$ cat config.mk
export PLATFORM = asap7
export DESIGN_NAME = alu_share_ctrl_flat
export DESIGN_NICKNAME = d
export VERILOG_FILES = /design/src/rtl/alu_share_ctrl_if.sv /design/src/rtl/alu_share_ctrl.sv /design/src/flat_wrapper.sv
export SDC_FILE = /design/constraint.sdc
export NUM_CORES = 1
export LEC_CHECK = 0
export ABC_AREA = 1
export BUFFER_PORTS_ARGS = -buffer_cell BUFx2_ASAP7_75t_R
export CAP_MARGIN = 30
export CORE_UTILIZATION = 47
export CORNER = TC
export DETAILED_ROUTE_END_ITERATION = 8
export PLACE_DENSITY = 0.76
export SETUP_SLACK_MARGIN = 10.0
export SYNTH_ARGS = -nofsm -noshare
export SYNTH_HDL_FRONTEND = slang
export SYNTH_SLANG_ARGS = --single-unit
$ cat constraint.sdc
# times in ps, capacitances in fF
create_clock -name clk -period 326 [get_ports clk]
set_clock_uncertainty 15 [all_clocks]
set_input_delay 81.5 -clock clk [delete_from_list [all_inputs] [get_ports clk]]
set_output_delay 81.5 -clock clk [all_outputs]
set_load 5 [all_outputs]
$ cat src/rtl/alu_share_ctrl_if.sv
// rtl/alu_share_ctrl_if.sv - requester, ALU and response signal bundle for alu_share_ctrl
interface alu_share_ctrl_if #(
  parameter int N = 4
);
  logic       a_req_valid;
  logic       a_req_ready;
  logic [4:0] a_op;
  logic [N:0] a_x;
  logic [N:0] a_y;
  logic       b_req_valid;
  logic       b_req_ready;
  logic [4:0] b_op;
  logic [N:0] b_x;
  logic [N:0] b_y;
  logic [4:0] alu_select;
  logic [N:0] alu_x;
  logic [N:0] alu_y;
  logic [N:0] alu_result;
  logic       resp_valid;
  logic       resp_ready;
  logic       resp_id;
  logic [N:0] resp_result;
  logic       resp_err;

  modport master (
    output a_req_valid, a_op, a_x, a_y,
    output b_req_valid, b_op, b_x, b_y,
    output alu_result, resp_ready,
    input  a_req_ready, b_req_ready,
    input  alu_select, alu_x, alu_y,
    input  resp_valid, resp_id, resp_result, resp_err
  );

  modport slave (
    input  a_req_valid, a_op, a_x, a_y,
    input  b_req_valid, b_op, b_x, b_y,
    input  alu_result, resp_ready,
    output a_req_ready, b_req_ready,
    output alu_select, alu_x, alu_y,
    output resp_valid, resp_id, resp_result, resp_err
  );
endinterface

$ cat src/rtl/alu_share_ctrl.sv
// rtl/alu_share_ctrl.sv - round-robin sharing of one ALU between requesters A and B
module alu_share_ctrl #(
  parameter int N          = 4,
  parameter int MUL_CYCLES = 2,
  parameter int DIV_CYCLES = 4
) (
  input  logic            clk,
  input  logic            rst,
  alu_share_ctrl_if.slave bus
);

  typedef enum logic [1:0] {
    IDLE = 2'd0,
    EXEC = 2'd1,
    RESP = 2'd2
  } state_t;

  state_t     state, state_nxt;
  logic       last_grant, last_grant_nxt;
  logic [3:0] cnt, cnt_nxt;
  logic [4:0] sel_q, sel_nxt;
  logic [N:0] x_q, x_nxt;
  logic [N:0] y_q, y_nxt;
  logic [N:0] res_q, res_nxt;
  logic       id_q, id_nxt;
  logic       err_q, err_nxt;

  logic       any_req;
  logic       grant;
  logic       accept;
  logic [4:0] g_op;
  logic [N:0] g_x;
  logic [N:0] g_y;
  logic [3:0] lat_m1;

  // On a tie the requester not served last wins; last_grant resets to B so A wins first.
  always_comb begin
    any_req = bus.a_req_valid | bus.b_req_valid;
    if (bus.a_req_valid && !bus.b_req_valid) begin
      grant = 1'b0;
    end else if (bus.b_req_valid && !bus.a_req_valid) begin
      grant = 1'b1;
    end else begin
      grant = ~last_grant;
    end
  end

  assign bus.a_req_ready = !rst && (state == IDLE) && any_req && !grant;
  assign bus.b_req_ready = !rst && (state == IDLE) && any_req && grant;
  assign accept          = bus.a_req_ready | bus.b_req_ready;

  assign g_op = grant ? bus.b_op : bus.a_op;
  assign g_x  = grant ? bus.b_x  : bus.a_x;
  assign g_y  = grant ? bus.b_y  : bus.a_y;

  always_comb begin
    case (g_op)
      5'd4:    lat_m1 = 4'(MUL_CYCLES - 1);
      5'd5:    lat_m1 = 4'(DIV_CYCLES - 1);
      default: lat_m1 = 4'd0;
    endcase
  end

  always_comb begin
    state_nxt      = state;
    last_grant_nxt = last_grant;
    cnt_nxt        = cnt;
    sel_nxt        = sel_q;
    x_nxt          = x_q;
    y_nxt          = y_q;
    res_nxt        = res_q;
    id_nxt         = id_q;
    err_nxt        = err_q;
    case (state)
      IDLE: begin
        if (accept) begin
          sel_nxt        = g_op;
          x_nxt          = g_x;
          y_nxt          = g_y;
          id_nxt         = grant;
          last_grant_nxt = grant;
          if (g_op <= 5'd10) begin
            cnt_nxt   = lat_m1;
            state_nxt = EXEC;
          end else begin
            // Unknown op codes never touch the ALU; they answer with an error at once.
            res_nxt   = '0;
            err_nxt   = 1'b1;
            state_nxt = RESP;
          end
        end
      end
      EXEC: begin
        if (cnt != 4'd0) begin
          cnt_nxt = cnt - 4'd1;
        end else begin
          res_nxt   = bus.alu_result;
          err_nxt   = 1'b0;
          state_nxt = RESP;
        end
      end
      RESP: begin
        if (bus.resp_ready) begin
          state_nxt = IDLE;
        end
      end
      default: state_nxt = IDLE;
    endcase
  end

  always_ff @(posedge clk or posedge rst) begin
    if (rst) begin
      state      <= IDLE;
      last_grant <= 1'b1;
      cnt        <= '0;
      sel_q      <= '0;
      x_q        <= '0;
      y_q        <= '0;
      res_q      <= '0;
      id_q       <= 1'b0;
      err_q      <= 1'b0;
    end else begin
      state      <= state_nxt;
      last_grant <= last_grant_nxt;
      cnt        <= cnt_nxt;
      sel_q      <= sel_nxt;
      x_q        <= x_nxt;
      y_q        <= y_nxt;
      res_q      <= res_nxt;
      id_q       <= id_nxt;
      err_q      <= err_nxt;
    end
  end

  assign bus.alu_select  = sel_q;
  assign bus.alu_x       = x_q;
  assign bus.alu_y       = y_q;
  assign bus.resp_valid  = (state == RESP);
  assign bus.resp_id     = id_q;
  assign bus.resp_result = res_q;
  assign bus.resp_err    = err_q;

endmodule
$ cat src/flat_wrapper.sv
// flat-port wrapper written by rule: the top's interface ports become plain ports
module alu_share_ctrl_flat 
#(
  parameter int N          = 4,
  parameter int MUL_CYCLES = 2,
  parameter int DIV_CYCLES = 4
)
  (clk, rst, bus_a_req_valid, bus_a_op, bus_a_x, bus_a_y, bus_b_req_valid, bus_b_op, bus_b_x, bus_b_y, bus_alu_result, bus_resp_ready, bus_a_req_ready, bus_b_req_ready, bus_alu_select, bus_alu_x, bus_alu_y, bus_resp_valid, bus_resp_id, bus_resp_result, bus_resp_err);
  alu_share_ctrl_if #(.N(N)) bus_i ();
  input  logic clk;
  input  logic rst;
  input wire logic [$bits(bus_i.a_req_valid)-1:0] bus_a_req_valid;
  input wire logic [$bits(bus_i.a_op)-1:0] bus_a_op;
  input wire logic [$bits(bus_i.a_x)-1:0] bus_a_x;
  input wire logic [$bits(bus_i.a_y)-1:0] bus_a_y;
  input wire logic [$bits(bus_i.b_req_valid)-1:0] bus_b_req_valid;
  input wire logic [$bits(bus_i.b_op)-1:0] bus_b_op;
  input wire logic [$bits(bus_i.b_x)-1:0] bus_b_x;
  input wire logic [$bits(bus_i.b_y)-1:0] bus_b_y;
  input wire logic [$bits(bus_i.alu_result)-1:0] bus_alu_result;
  input wire logic [$bits(bus_i.resp_ready)-1:0] bus_resp_ready;
  output wire logic [$bits(bus_i.a_req_ready)-1:0] bus_a_req_ready;
  output wire logic [$bits(bus_i.b_req_ready)-1:0] bus_b_req_ready;
  output wire logic [$bits(bus_i.alu_select)-1:0] bus_alu_select;
  output wire logic [$bits(bus_i.alu_x)-1:0] bus_alu_x;
  output wire logic [$bits(bus_i.alu_y)-1:0] bus_alu_y;
  output wire logic [$bits(bus_i.resp_valid)-1:0] bus_resp_valid;
  output wire logic [$bits(bus_i.resp_id)-1:0] bus_resp_id;
  output wire logic [$bits(bus_i.resp_result)-1:0] bus_resp_result;
  output wire logic [$bits(bus_i.resp_err)-1:0] bus_resp_err;
  assign bus_i.a_req_valid = bus_a_req_valid;
  assign bus_i.a_op = bus_a_op;
  assign bus_i.a_x = bus_a_x;
  assign bus_i.a_y = bus_a_y;
  assign bus_i.b_req_valid = bus_b_req_valid;
  assign bus_i.b_op = bus_b_op;
  assign bus_i.b_x = bus_b_x;
  assign bus_i.b_y = bus_b_y;
  assign bus_i.alu_result = bus_alu_result;
  assign bus_i.resp_ready = bus_resp_ready;
  assign bus_a_req_ready = bus_i.a_req_ready;
  assign bus_b_req_ready = bus_i.b_req_ready;
  assign bus_alu_select = bus_i.alu_select;
  assign bus_alu_x = bus_i.alu_x;
  assign bus_alu_y = bus_i.alu_y;
  assign bus_resp_valid = bus_i.resp_valid;
  assign bus_resp_id = bus_i.resp_id;
  assign bus_resp_result = bus_i.resp_result;
  assign bus_resp_err = bus_i.resp_err;
  alu_share_ctrl #(.N(N), .MUL_CYCLES(MUL_CYCLES), .DIV_CYCLES(DIV_CYCLES)) u_core (.clk(clk), .rst(rst), .bus(bus_i));
endmodule
# After elaboration in Yosys (flattened, before gate mapping)
# Index checks and enable logic that the tools add are counted.
[classes] add_sub_neg=1 n_lt_le_gt_ge=1 n_eq_ne=10 mux=23 n_bitwise=3 reduce_logical=17
[op_table] op="$mux W5" count=6
[op_table] op="$mux W4" count=3
[op_table] op="$eq A5 B3 Y1 const B" count=2
[op_table] op="$pmux W5 S2" count=1
[op_table] op="$mux W2" count=4
[op_table] op="$ne A2 B2 Y1 const B" count=4
[op_table] op="$pmux W4 S2" count=1
[op_table] op="$reduce_and A4 Y1" count=2
[op_table] op="$logic_and A1 B1 Y1" count=6
[op_table] op="$pmux W2 S3" count=1
[op_table] op="$le A5 B4 Y1 const B" count=1
[op_table] op="$mux W1" count=5
[op_table] op="$logic_not A1 Y1" count=4
[op_table] op="$ne A2 B1 Y1 const B" count=2
[op_table] op="$pmux W2 S2" count=1
[op_table] op="$reduce_bool A4 Y1" count=1
[op_table] op="$sub A4 B1 Y4 const B" count=1
[op_table] op="$reduce_and A3 Y1" count=1
[op_table] op="$eq A2 B1 Y1 const B" count=1
[op_table] op="$eq A2 B2 Y1 const B" count=1
[op_table] op="$logic_not A2 Y1" count=1
[op_table] op="$or A1 B1 Y1" count=2
[op_table] op="$pmux W1 S2" count=1
[op_table] op="$reduce_and A2 Y1" count=1
[op_table] op="2 further kinds" count=2
[totals] register_bits=29 in_bits=40 output_inout_bits=25 elab_cells=64

# Longest topological paths before layout
# Gate-level depths: netlist of the first run.
[logic_depth] word_depth=10 depth_mapped=11

# Worst setup path before layout of the first run
# Ideal clock, no wire load.
[synth_timing] kind="reg-to-output" start="register u_core.state[1]" end="output port bus_a_req_ready" arrival_ps=240.9 slack_ps=-11.4 stages_incl_launch_ff=7 n_path_buf=2 path_cell_list="DFFASRHQNx1 -> AND2x2 -> INVx1 -> NOR2x1 -> BUFx2 -> AND2x2 -> BUFx2"
[synth_via] elab_chain_cells=4
[synth_lines] element="start: declaration" line_no="alu_share_ctrl.sv:18" text="state_t state, state_nxt;"
[synth_lines] element="start signal: assignment" line_no="alu_share_ctrl.sv:123" text="state <= state_nxt;"
[synth_lines] element="$logic_not A2 Y1" line_no="alu_share_ctrl.sv:48" text="assign bus.a_req_ready = !rst && (state == IDLE) && any_req && !grant;"
[synth_lines] element="$logic_and A1 B1 Y1 (3 in a row)" line_no="alu_share_ctrl.sv:48"
[synth_lines] element="end: declaration" line_no="flat_wrapper.sv:22" text="output wire logic [$bits(bus_i.a_req_ready)-1:0] bus_a_req_ready;"
# Every way passes these cells.

# Worst setup path in the final report of the first run
[layout_timing] start="register u_core.last_grant" end="output port bus_a_req_ready"
[layout_via] elab_chain_cells=5
[layout_lines] element="start: declaration" line_no="alu_share_ctrl.sv:19" text="logic last_grant, last_grant_nxt;"
[layout_lines] element="start signal: assignment" line_no="alu_share_ctrl.sv:124" text="last_grant <= last_grant_nxt;"
[layout_lines] element="$not A1 Y1" line_no="alu_share_ctrl.sv:44" text="grant = ~last_grant;"
[layout_lines] element="$mux W1" line_no="alu_share_ctrl.sv:41" text="end else if (bus.b_req_valid && !bus.a_req_valid) begin"
[layout_lines] element="$mux W1" line_no="alu_share_ctrl.sv:39" text="if (bus.a_req_valid && !bus.b_req_valid) begin"
[layout_lines] element="$logic_not A1 Y1" line_no="alu_share_ctrl.sv:48"
[layout_lines] element="$logic_and A1 B1 Y1" line_no="alu_share_ctrl.sv:48"
# Every way passes these cells.

==> results.sh, run 1 <==
export IMPL_run_status="complete, no violations"
export IMPL_antennaDiodeCount=0
export IMPL_die_h_um=9.52
export IMPL_fin_ws_ps=13.8
export IMPL_cts_sinks=29
export IMPL_p_per_area_nw_per_um2=19000
export IMPL_yosysTopAreaCell="DFFASRHQNx1"
export IMPL_fin_nets=370
export IMPL_grt_pass1_vias=2120
export IMPL_htreeDepth=2
export IMPL_yosys_cell_count_top_type="INVx1"
export IMPL_synth_top_cell_area_share=0.414
export IMPL_dr_pass1_iters=4
export IMPL_die_area_um2=90.6
export IMPL_arrival_ps=216
export IMPL_synth_seq_cells=29
export IMPL_yosysUniqueCellTypes=22
export IMPL_vias=2131
export IMPL_overflow=0
export IMPL_synthArstFlopShare=1.00
export IMPL_die_w_um=9.52
export IMPL_detail_route_antenna_nets=0
export IMPL_ir_drop_v=0.00369
export IMPL_globalplace_congestion=0.518
export IMPL_grt_use_total=0.0791
export IMPL_worstSetupStartpointType="register"
export IMPL_cts_made_buffers=5
export IMPL_cp_required_ps=230
export IMPL_synth_common_cells="41 x INVx1, 29 x DFFASRHQNx1, 28 x NAND2x1"
export IMPL_clk_latency_ps=49
export IMPL_area_delta_synth_final_pct=43.0
export IMPL_synth_cells=204
export IMPL_dp_slack_ps=-19.0
export IMPL_portBuffers=64
export IMPL_report_final_hold_viol_count=0
export IMPL_viasPerCell=5.54
export IMPL_ys_top_cells_by_area="DFFASRHQNx1 41%, NAND2x1 9.2%, OAI21x1 7.9%, NOR2x1 7.6%, INVx1 6.7%"
export IMPL_drc=0
export IMPL_cts_hold_buf=0
export IMPL_grt_start_max_net_pins=21
export IMPL_p_leak_nw=27.0
export IMPL_endpoint_kind="output pin"
export IMPL_clk_path_buf_depth=2
export IMPL_wl_um=549
export IMPL_boundaryPins=65
export IMPL_root_buffer="BUFx2"
export IMPL_synth_seq_area_share=0.414
export IMPL_synth_warnings=1
export IMPL_fin_crit_ps=312
export IMPL_period_share=0.958
export IMPL_critPathKind="register to output pin"
export IMPL_setup_tns_ps=0
export IMPL_max_freq_mhz=3200
export IMPL_rows=27
export IMPL_drtIter0Drc=62
export IMPL_reg2regPathDepth=11
export IMPL_drt_wirelength_per_cell_um=1.43
export IMPL_cts_tree="built"
export IMPL_path_clk_slew_ps=27
export IMPL_worst_hold_path_type="input pin to asynchronous set/reset pin"
export IMPL_slew_viol_final=0
export IMPL_synth_main_ff_cell="DFFASRHQNx1"
export IMPL_netlist_area_um2=26.6
export IMPL_setup_viol=0
export IMPL_layout_drive_gt1_share=0.366
export IMPL_dp_final_hpwl_um=458
export IMPL_grt_pass1_wl_um=916
export IMPL_post_route_util=0.699
export IMPL_syn_avg_cell_area_um2=0.130
export IMPL_core_area_um2=54.3
export IMPL_worst_pin_slew_ps=90.0
export IMPL_critPathMaxFanout=2
export IMPL_slew_headroom=0.719
export IMPL_rsz0062_at_grt="true"
export IMPL_start_util=0.489
export IMPL_drv_cap=0
[per-stage QoR]
stage	power [mW]	cell area [um^2]	std cells	hold WS (ps)
detailed placement	0.610	35.9	369	44.0
finish	0.721	38.0	385	34.9
floorplan	0.506	27.9	232	41.1
global route	0.749	38.0	385	34.7
global placement	0.606	35.9	369	42.9
CTS	0.709	37.4	381	34.7
[cells by family after synthesis]
logic type / count (synthesis) / share of synthesized area
simple gates: 74 / 0.274
flops: 29 / 0.414
compound gates: 51 / 0.221
other cells: 1 / 0.00165
buf+inv: 49 / 0.0894
[power by group]
group | internal [mW] | switching, mW
registers | 0.168 | 0.0290
logic | 0.180 | 0.261
clock network | 0.0487 | 0.0348
[state kept, by name, summed over array words and instances, names as in the netlist]
signal and cells:
u_core.bus.alu_y 5, u_core.bus.resp_err 1, u_core.last_grant 1, u_core.bus.resp_result 5
u_core.bus.alu_select 5, u_core.bus.alu_x 5, u_core.bus.resp_id 1, u_core.cnt 4
u_core.state 2
[layout make-up]
cell class                 count  area (um^2)
clock buffer                   8        0.919
timing repair buffer          96         7.79
multi-input combinational    125         13.4
tap                           54         1.57
sequential                    29         11.0
inverter                      44         2.06
tie                           29         1.27
fill                         318         16.3
[layout by cell type (no fill, tap or decap), types with 6 or more instances in the layout]
master	n
OAI21x1	18
DFFASRHQNx1	29
TIEHIx1	29
BUFx2	67
AO221x1	10
AOI21x1	6
BUFx3	29
AO21x1	14
NAND2x1	28
INVx1	39
AND3x1	7
NOR2x1	22
[critical path: stages, from the launching register on]
cell	delay [ps]
DFFASRHQNx1	70
AOI21x1	24
NOR2x1	21
INVx2	13
AND2x4	20
BUFx6f	18
[routing by layer]
| layer | up-vias | GRT usage | wire, um |
|---|---|---|---|
| M1 | 870 | - | - |
| M2 | 1083 | 0.169 | 188 |
| M3 | 138 | 0.157 | 257 |
| M4 | 40 | 0.0243 | 63 |
| M5 | 0 | 0.0374 | 39 |
| M6 | 0 | 0 | 0 |
| M7 | - | 0 | 0 |
[final timing paths]
check	start	endpoint	slack (ps)
worst max-delay path	u_core.last_grant$_DFFE_PP1P_	bus_a_req_ready	14
max in group asynchronous	rst	u_core.cnt[0]$_DFFE_PP0P_	180
worst max register to register	u_core.last_grant$_DFFE_PP1P_	u_core.cnt[2]$_DFFE_PP0P_	20
worst min-delay path	rst	u_core.bus.alu_select[3]$_DFFE_PP0P_	35
min in group clk	bus_a_x[2]	u_core.bus.alu_x[2]$_DFFE_PP0P_	38
worst min register to register	u_core.bus.resp_err$_DFFE_PP0P_	u_core.bus.resp_err$_DFFE_PP0P_	42
[what timing repair did]
action,in CTS,in global routing
endpoints found under the setup margin,2,11
pin swaps,1,3
resized for setup,8,5
setup buffers,4,4
(Power assumes the default switching activity.)
==> run 2: changes to the inputs <==
--- a/config.mk
+++ b/config.mk
@@ -8,10 +8,12 @@
 export ABC_AREA = 1
 export BUFFER_PORTS_ARGS = -buffer_cell BUFx2_ASAP7_75t_R
 export CAP_MARGIN = 30
+export CORE_ASPECT_RATIO = 0.75
 export CORE_UTILIZATION = 47
 export CORNER = TC
 export DETAILED_ROUTE_END_ITERATION = 8
-export PLACE_DENSITY = 0.76
+export HOLD_SLACK_MARGIN = 12.0
+export PLACE_DENSITY = 0.78
 export SETUP_SLACK_MARGIN = 10.0
 export SYNTH_ARGS = -nofsm -noshare
 export SYNTH_HDL_FRONTEND = slang
==> run 2 against run 1 <==
Clock power decreased by 3.8%. Final cell count decreased by 2.6%. Maximum frequency decreased by 2.5%. Cell area decreased by 1.4%. Count of clock-buffer cells in the layout unchanged. Register-to-register slack about the same. Sequential share of layout area increased by 0.41 points. Largest power group unchanged. Total power decreased by 0.99%. Critical path depth unchanged. Non-clock buffer count decreased by 2.
==> results.sh, run 2 (synthesized netlist as in run 1, its figures left out) <==
export IMPL_htreeDepth=2
export IMPL_dp_cells=360
export IMPL_placed_area_um2=35.7
export IMPL_grt_start_max_net_pins=18
export IMPL_ff2ff_setup_slack_ps=18
export IMPL_overflow=0
export IMPL_core_area_um2=53.7
export IMPL_dp_final_hpwl_um=477
export IMPL_cts_tree="built"
export IMPL_report_final_hold_viol_count=0
export IMPL_viasPerCell=5.85
export IMPL_rsz0062_at_grt="true"
export IMPL_start_util=0.495
export IMPL_p_leak_nw=26.6
export IMPL_layout_drive_gt1_share=0.362
export IMPL_critPathKind="register to output pin"
export IMPL_worst_hold_path_type="input pin to register"
export IMPL_dp_slack_ps=-5.24
export IMPL_worstSetupStartpointType="register"
export IMPL_root_buffer="BUFx2"
export IMPL_drv_cap=0
export IMPL_nFillCells=300
export IMPL_cts_made_buffers=5
export IMPL_clk_latency_ps=50
export IMPL_wl_um=581
export IMPL_drt_wirelength_per_cell_um=1.55
export IMPL_grt_pass1_vias=2161
export IMPL_fin_cells=375
export IMPL_globalplace_congestion=0.523
export IMPL_grt_pass1_wl_um=945
export IMPL_final_cell_mix="68 x BUFx2, 39 x INVx1, 29 x DFFASRHQNx1, 29 x TIEHIx1, 28 x NAND2x1"
export IMPL_stdcell_area_um2=37.5
export IMPL_ir_drop_v=0.00792
export IMPL_power_uw=714
export IMPL_portBuffers=64
export IMPL_dr_pass1_iters=2
export IMPL_fin_nets=368
export IMPL_slew_viol_final=0
export IMPL_fin_ws_ps=5.94
export IMPL_path_clk_slew_ps=29
export IMPL_area_delta_synth_final_pct=41.0
export IMPL_p_per_area_nw_per_um2=19100
export IMPL_grt_use_total=0.0835
export IMPL_fin_crit_ps=320
export IMPL_endpoint_kind="output pin"
export IMPL_post_route_util=0.698
export IMPL_arrival_ps=224
export IMPL_vias=2192
export IMPL_detail_route_antenna_nets=0
export IMPL_die_area_um2=90.9
export IMPL_layout_commonest_cell="BUFx2"
export IMPL_setup_viol=0
export IMPL_multi_input_area_um2=13.3
export IMPL_die_h_um=8.51
export IMPL_period_share=0.982
export IMPL_drc=0
export IMPL_cp_required_ps=230
export IMPL_antennaDiodeCount=0
export IMPL_cts_sinks=29
export IMPL_clk_path_buf_depth=2
export IMPL_die_w_um=10.7
export IMPL_critPathMaxFanout=2
export IMPL_rows=23
export IMPL_max_freq_mhz=3120
export IMPL_seq_area_um2=11.0
export IMPL_slew_headroom=0.669
export IMPL_worst_pin_slew_ps=106
export IMPL_run_status="complete, no violations"
export IMPL_boundaryPins=65
export IMPL_drtIter0Drc=29
run 2: changes by cell type in the layout (fill, tap and decap cells not counted):
cell    previous run  this run
INVx4              2         1
BUFx10             1         2
BUFx2             67        68
AND2x2             3         4
AND2x4             3         2
INVx3              0         1
BUFx3             29        26
BUFx4f             0         1
BUFx8              2         0
run 2: final timing paths:
kind | depth (start not counted) | endpoint | start
worst min-delay path | 2 | u_core.bus.alu_y[0]$_DFFE_PP0P_ | bus_a_y[0]
max in group asynchronous | 3 | u_core.cnt[1]$_DFFE_PP0P_ | rst
min in group asynchronous | 2 | u_core.bus.alu_select[3]$_DFFE_PP0P_ | rst
worst min register to register | 1 | u_core.bus.resp_err$_DFFE_PP0P_ | u_core.bus.resp_err$_DFFE_PP0P_
worst max-delay path | 5 | bus_a_req_ready | u_core.last_grant$_DFFE_PP1P_
worst max register to register | 10 | u_core.cnt[1]$_DFFE_PP0P_ | u_core.last_grant$_DFFE_PP1P_
run 2: what timing repair did:
item | CTS | global route
setup endpoints to repair | 2 | 2
setup buffers | 6 | 1
gates cloned | 0 | 0
hold buffers | 0 | 0
gates resized for setup | 10 | 0
pin swaps | 1 | 0
run 2: area by class of cell:
cell class	count	area share
tie cells	29	0.0339
repair buffers	94	0.204
inverters	44	0.0545
well taps	46	0.0358
multi-input cells	125	0.356
flip-flops and latches	29	0.293
clock buffers	8	0.0226
run 2: through the flow:
step	hold WS, ps	TNS (ps)
detailed placement	43.7	-16.5
CTS	34.5	0
global placement	43.1	-9.42
global route	31.8	-5.83
finish	34.6	0
floorplan	41.1	0
run 2: critical path, stage by stage, from the launching register on:
cell and delay, ps:
DFFASRHQNx1 76, AOI21x1 25, NOR2x1 19, INVx2 13, AND2x4 20, BUFx6f 18
run 2: where the power goes:
| group | leakage, nW | total [mW] | switching, mW | internal, mW |
|---|---|---|---|---|
| clock | 1.02 | 0.0803 | 0.0363 | 0.0440 |
| sequential | 4.75 | 0.198 | 0.0303 | 0.168 |
| combinational | 20.9 | 0.436 | 0.260 | 0.176 |
| total | 26.6 | 0.714 | 0.326 | 0.388 |
run 2: routing by layer:
| layer | GRT usage | vias to the layer above | routed length [um] |
|---|---|---|---|
| M2 | 0.183 | 1139 | 212 |
| M5 | 0.0470 | 0 | 59 |
| M1 | - | 866 | - |
| M3 | 0.150 | 130 | 251 |
| M7 | 0 | - | 0 |
| M4 | 0.0335 | 57 | 57 |
| M6 | 0 | 0 | 0 |
==> run 3: changes to the inputs <==
--- a/config.mk
+++ b/config.mk
@@ -9,6 +9,7 @@
 export BUFFER_PORTS_ARGS = -buffer_cell BUFx2_ASAP7_75t_R
 export CAP_MARGIN = 30
 export CORE_ASPECT_RATIO = 0.75
+export CORE_MARGIN = 2
 export CORE_UTILIZATION = 47
 export CORNER = TC
 export DETAILED_ROUTE_END_ITERATION = 8
==> run 3 against run 2 <==
Via count up 2.3%. Cell area up 1.0%. Highest routed layer unchanged. Register-to-register slack worse by 3 ps. Sequential power about the same.
==> results.sh, run 3 (synthesized netlist as in run 1, its figures left out) <==
export IMPL_run_status="complete, no violations"
export IMPL_critPathMaxFanout=4
export IMPL_layout_drive_gt1_share=0.370
export IMPL_nFillCells=297
export IMPL_die_area_um2=133
export IMPL_p_leak_nw=27.1
export IMPL_rows=23
export IMPL_cp_slowest_stage_delay_ps=70
export IMPL_globalplace_congestion=0.538
export IMPL_area_delta_synth_final_pct=42.4
export IMPL_grt_start_max_net_pins=23
export IMPL_portBuffers=64
export IMPL_cts_sinks=29
export IMPL_drtIter0Drc=75
export IMPL_start_util=0.498
export IMPL_cpLargestDelayFamily="flip-flops"
export IMPL_root_buffer="BUFx2"
export IMPL_multi_input_area_um2=13.4
export IMPL_dr_pass1_iters=4
export IMPL_ir_drop_v=0.00778
export IMPL_cp_required_ps=230
export IMPL_viasPerCell=5.93
export IMPL_drv_cap=0
export IMPL_antennaDiodeCount=0
export IMPL_post_route_util=0.710
export IMPL_cts_tree="built"
export IMPL_setup_viol=0
export IMPL_final_cell_mix="68 x BUFx2, 39 x INVx1, 29 x BUFx3, 29 x DFFASRHQNx1, 29 x TIEHIx1"
export IMPL_slew_viol_final=0
export IMPL_stdcell_area_um2=37.8
export IMPL_vias=2242
export IMPL_report_final_hold_viol_count=0
export IMPL_clk_path_buf_depth=2
export IMPL_dr_wl_m3_um=282
export IMPL_p_per_area_nw_per_um2=19300
export IMPL_boundaryPins=65
export IMPL_worst_hold_path_type="input pin to asynchronous set/reset pin"
export IMPL_grt_pass1_wl_mm=1.00
export IMPL_seq_area_um2=11.0
export IMPL_htreeDepth=2
export IMPL_clk_latency_ps=49
export IMPL_wl_m4_um=74
export IMPL_placed_area_um2=35.5
export IMPL_worst_pin_slew_ps=71.7
export IMPL_path_common_cell="AND2x4"
export IMPL_drc=0
export IMPL_cp_startpoint="u_core.state[1]$_DFFE_PP0P_"
export IMPL_max_freq_mhz=3160
export IMPL_arrival_ps=220
export IMPL_grt_use_total=0.0575
export IMPL_die_w_um=12.7
export IMPL_slew_headroom=0.776
export IMPL_worstSetupStartpointType="register"
export IMPL_layout_commonest_cell="BUFx2"
export IMPL_wl_um=638
export IMPL_cts_made_buffers=5
export IMPL_cp_buffers_inverters=2
export IMPL_period_share=0.969
export IMPL_rsz0062_at_grt="true"
export IMPL_overflow=0
export IMPL_fin_nets=371
export IMPL_dp_final_hpwl_um=527
export IMPL_die_h_um=10.5
export IMPL_power_uw=732
export IMPL_endpoint_kind="output pin"
export IMPL_wl_m2_um=219
export IMPL_detail_route_antenna_nets=0
export IMPL_fin_crit_ps=316
export IMPL_reg2reg_from="u_core.last_grant$_DFFE_PP1P_"
export IMPL_critical_path_cell_chain="AND2x4 > INVx4 > NOR2x2 > AND2x4 > BUFx6f"
export IMPL_slowest_stage="DFFASRHQNx1"
export IMPL_drt_wirelength_per_cell_um=1.69
export IMPL_grt_pass1_vias=2078
export IMPL_core_area_um2=53.3
export IMPL_path_clk_slew_ps=30
export IMPL_critPathKind="register to output pin"
run 3: cell count changes in the layout (fill, tap and decap cells not counted):
| cell | delta |
|---|---|
| INVx4 | +1 |
| AO21x2 | +1 |
| BUFx4f | -1 |
| BUFx6f | +1 |
| AND2x4 | +1 |
| INVx3 | -1 |
| AND2x2 | -1 |
| AO21x1 | -1 |
| BUFx3 | +3 |
run 3: routing by layer:
| metal | vias to the layer above | share of wire | GRT usage |
|---|---|---|---|
| M4 | 59 | 0.12 | 0.0250 |
| M2 | 1156 | 0.34 | 0.122 |
| M5 | 0 | 0.096 | 0.0330 |
| M1 | 872 | - | - |
| M7 | - | 0 | 0 |
| M3 | 155 | 0.44 | 0.104 |
| M6 | 0 | 0 | 0 |
run 3: final cells by class:
cell class	instances	share of cell area
multi-input cells	125	0.354
repair buffers	97	0.210
clock buffers	8	0.0223
tie cells	29	0.0335
flip-flops and latches	29	0.290
well taps	46	0.0354
inverters	44	0.0543
run 3: repair_timing:
item,CTS,global route
setup buffers,7,5
resized for setup,9,5
endpoints found under the setup margin,5,2
pin swaps,1,2
hold buffers,0,0
run 3: report_power, final:
part	internal, mW	leakage [nW]	switching [mW]
Combinational	0.188	21.4	0.267
Clock	0.0441	1.02	0.0368
Sequential	0.168	4.75	0.0290
Total	0.400	27.1	0.333
run 3: stage by stage:
stage                     instances  setup WS, ps  setup TNS (ps)  hold slack, ps
after floorplan                 232          10.6               0            41.1
after global placement          358         -15.2            -123            42.7
after detailed placement        358         -22.9            -190            45.3
after CTS                       373          7.56               0            25.4
after global routing            378          3.14               0            26.1
final                           378          10.0               0            25.6
run 3: worst paths after layout:
path | endpoint | slack [ps] | cells after the start
worst max-delay path | bus_b_req_ready | 10 | 5
max in group asynchronous | u_core.last_grant$_DFFE_PP1P_ | 170 | 3
min in group clk | u_core.bus.alu_y[0]$_DFFE_PP0P_ | 35 | 2
worst max register to register | u_core.cnt[0]$_DFFE_PP0P_ | 16 | 11
worst min-delay path | u_core.bus.alu_y[2]$_DFFE_PP0P_ | 26 | 2
worst min register to register | u_core.bus.resp_err$_DFFE_PP0P_ | 44 | 1
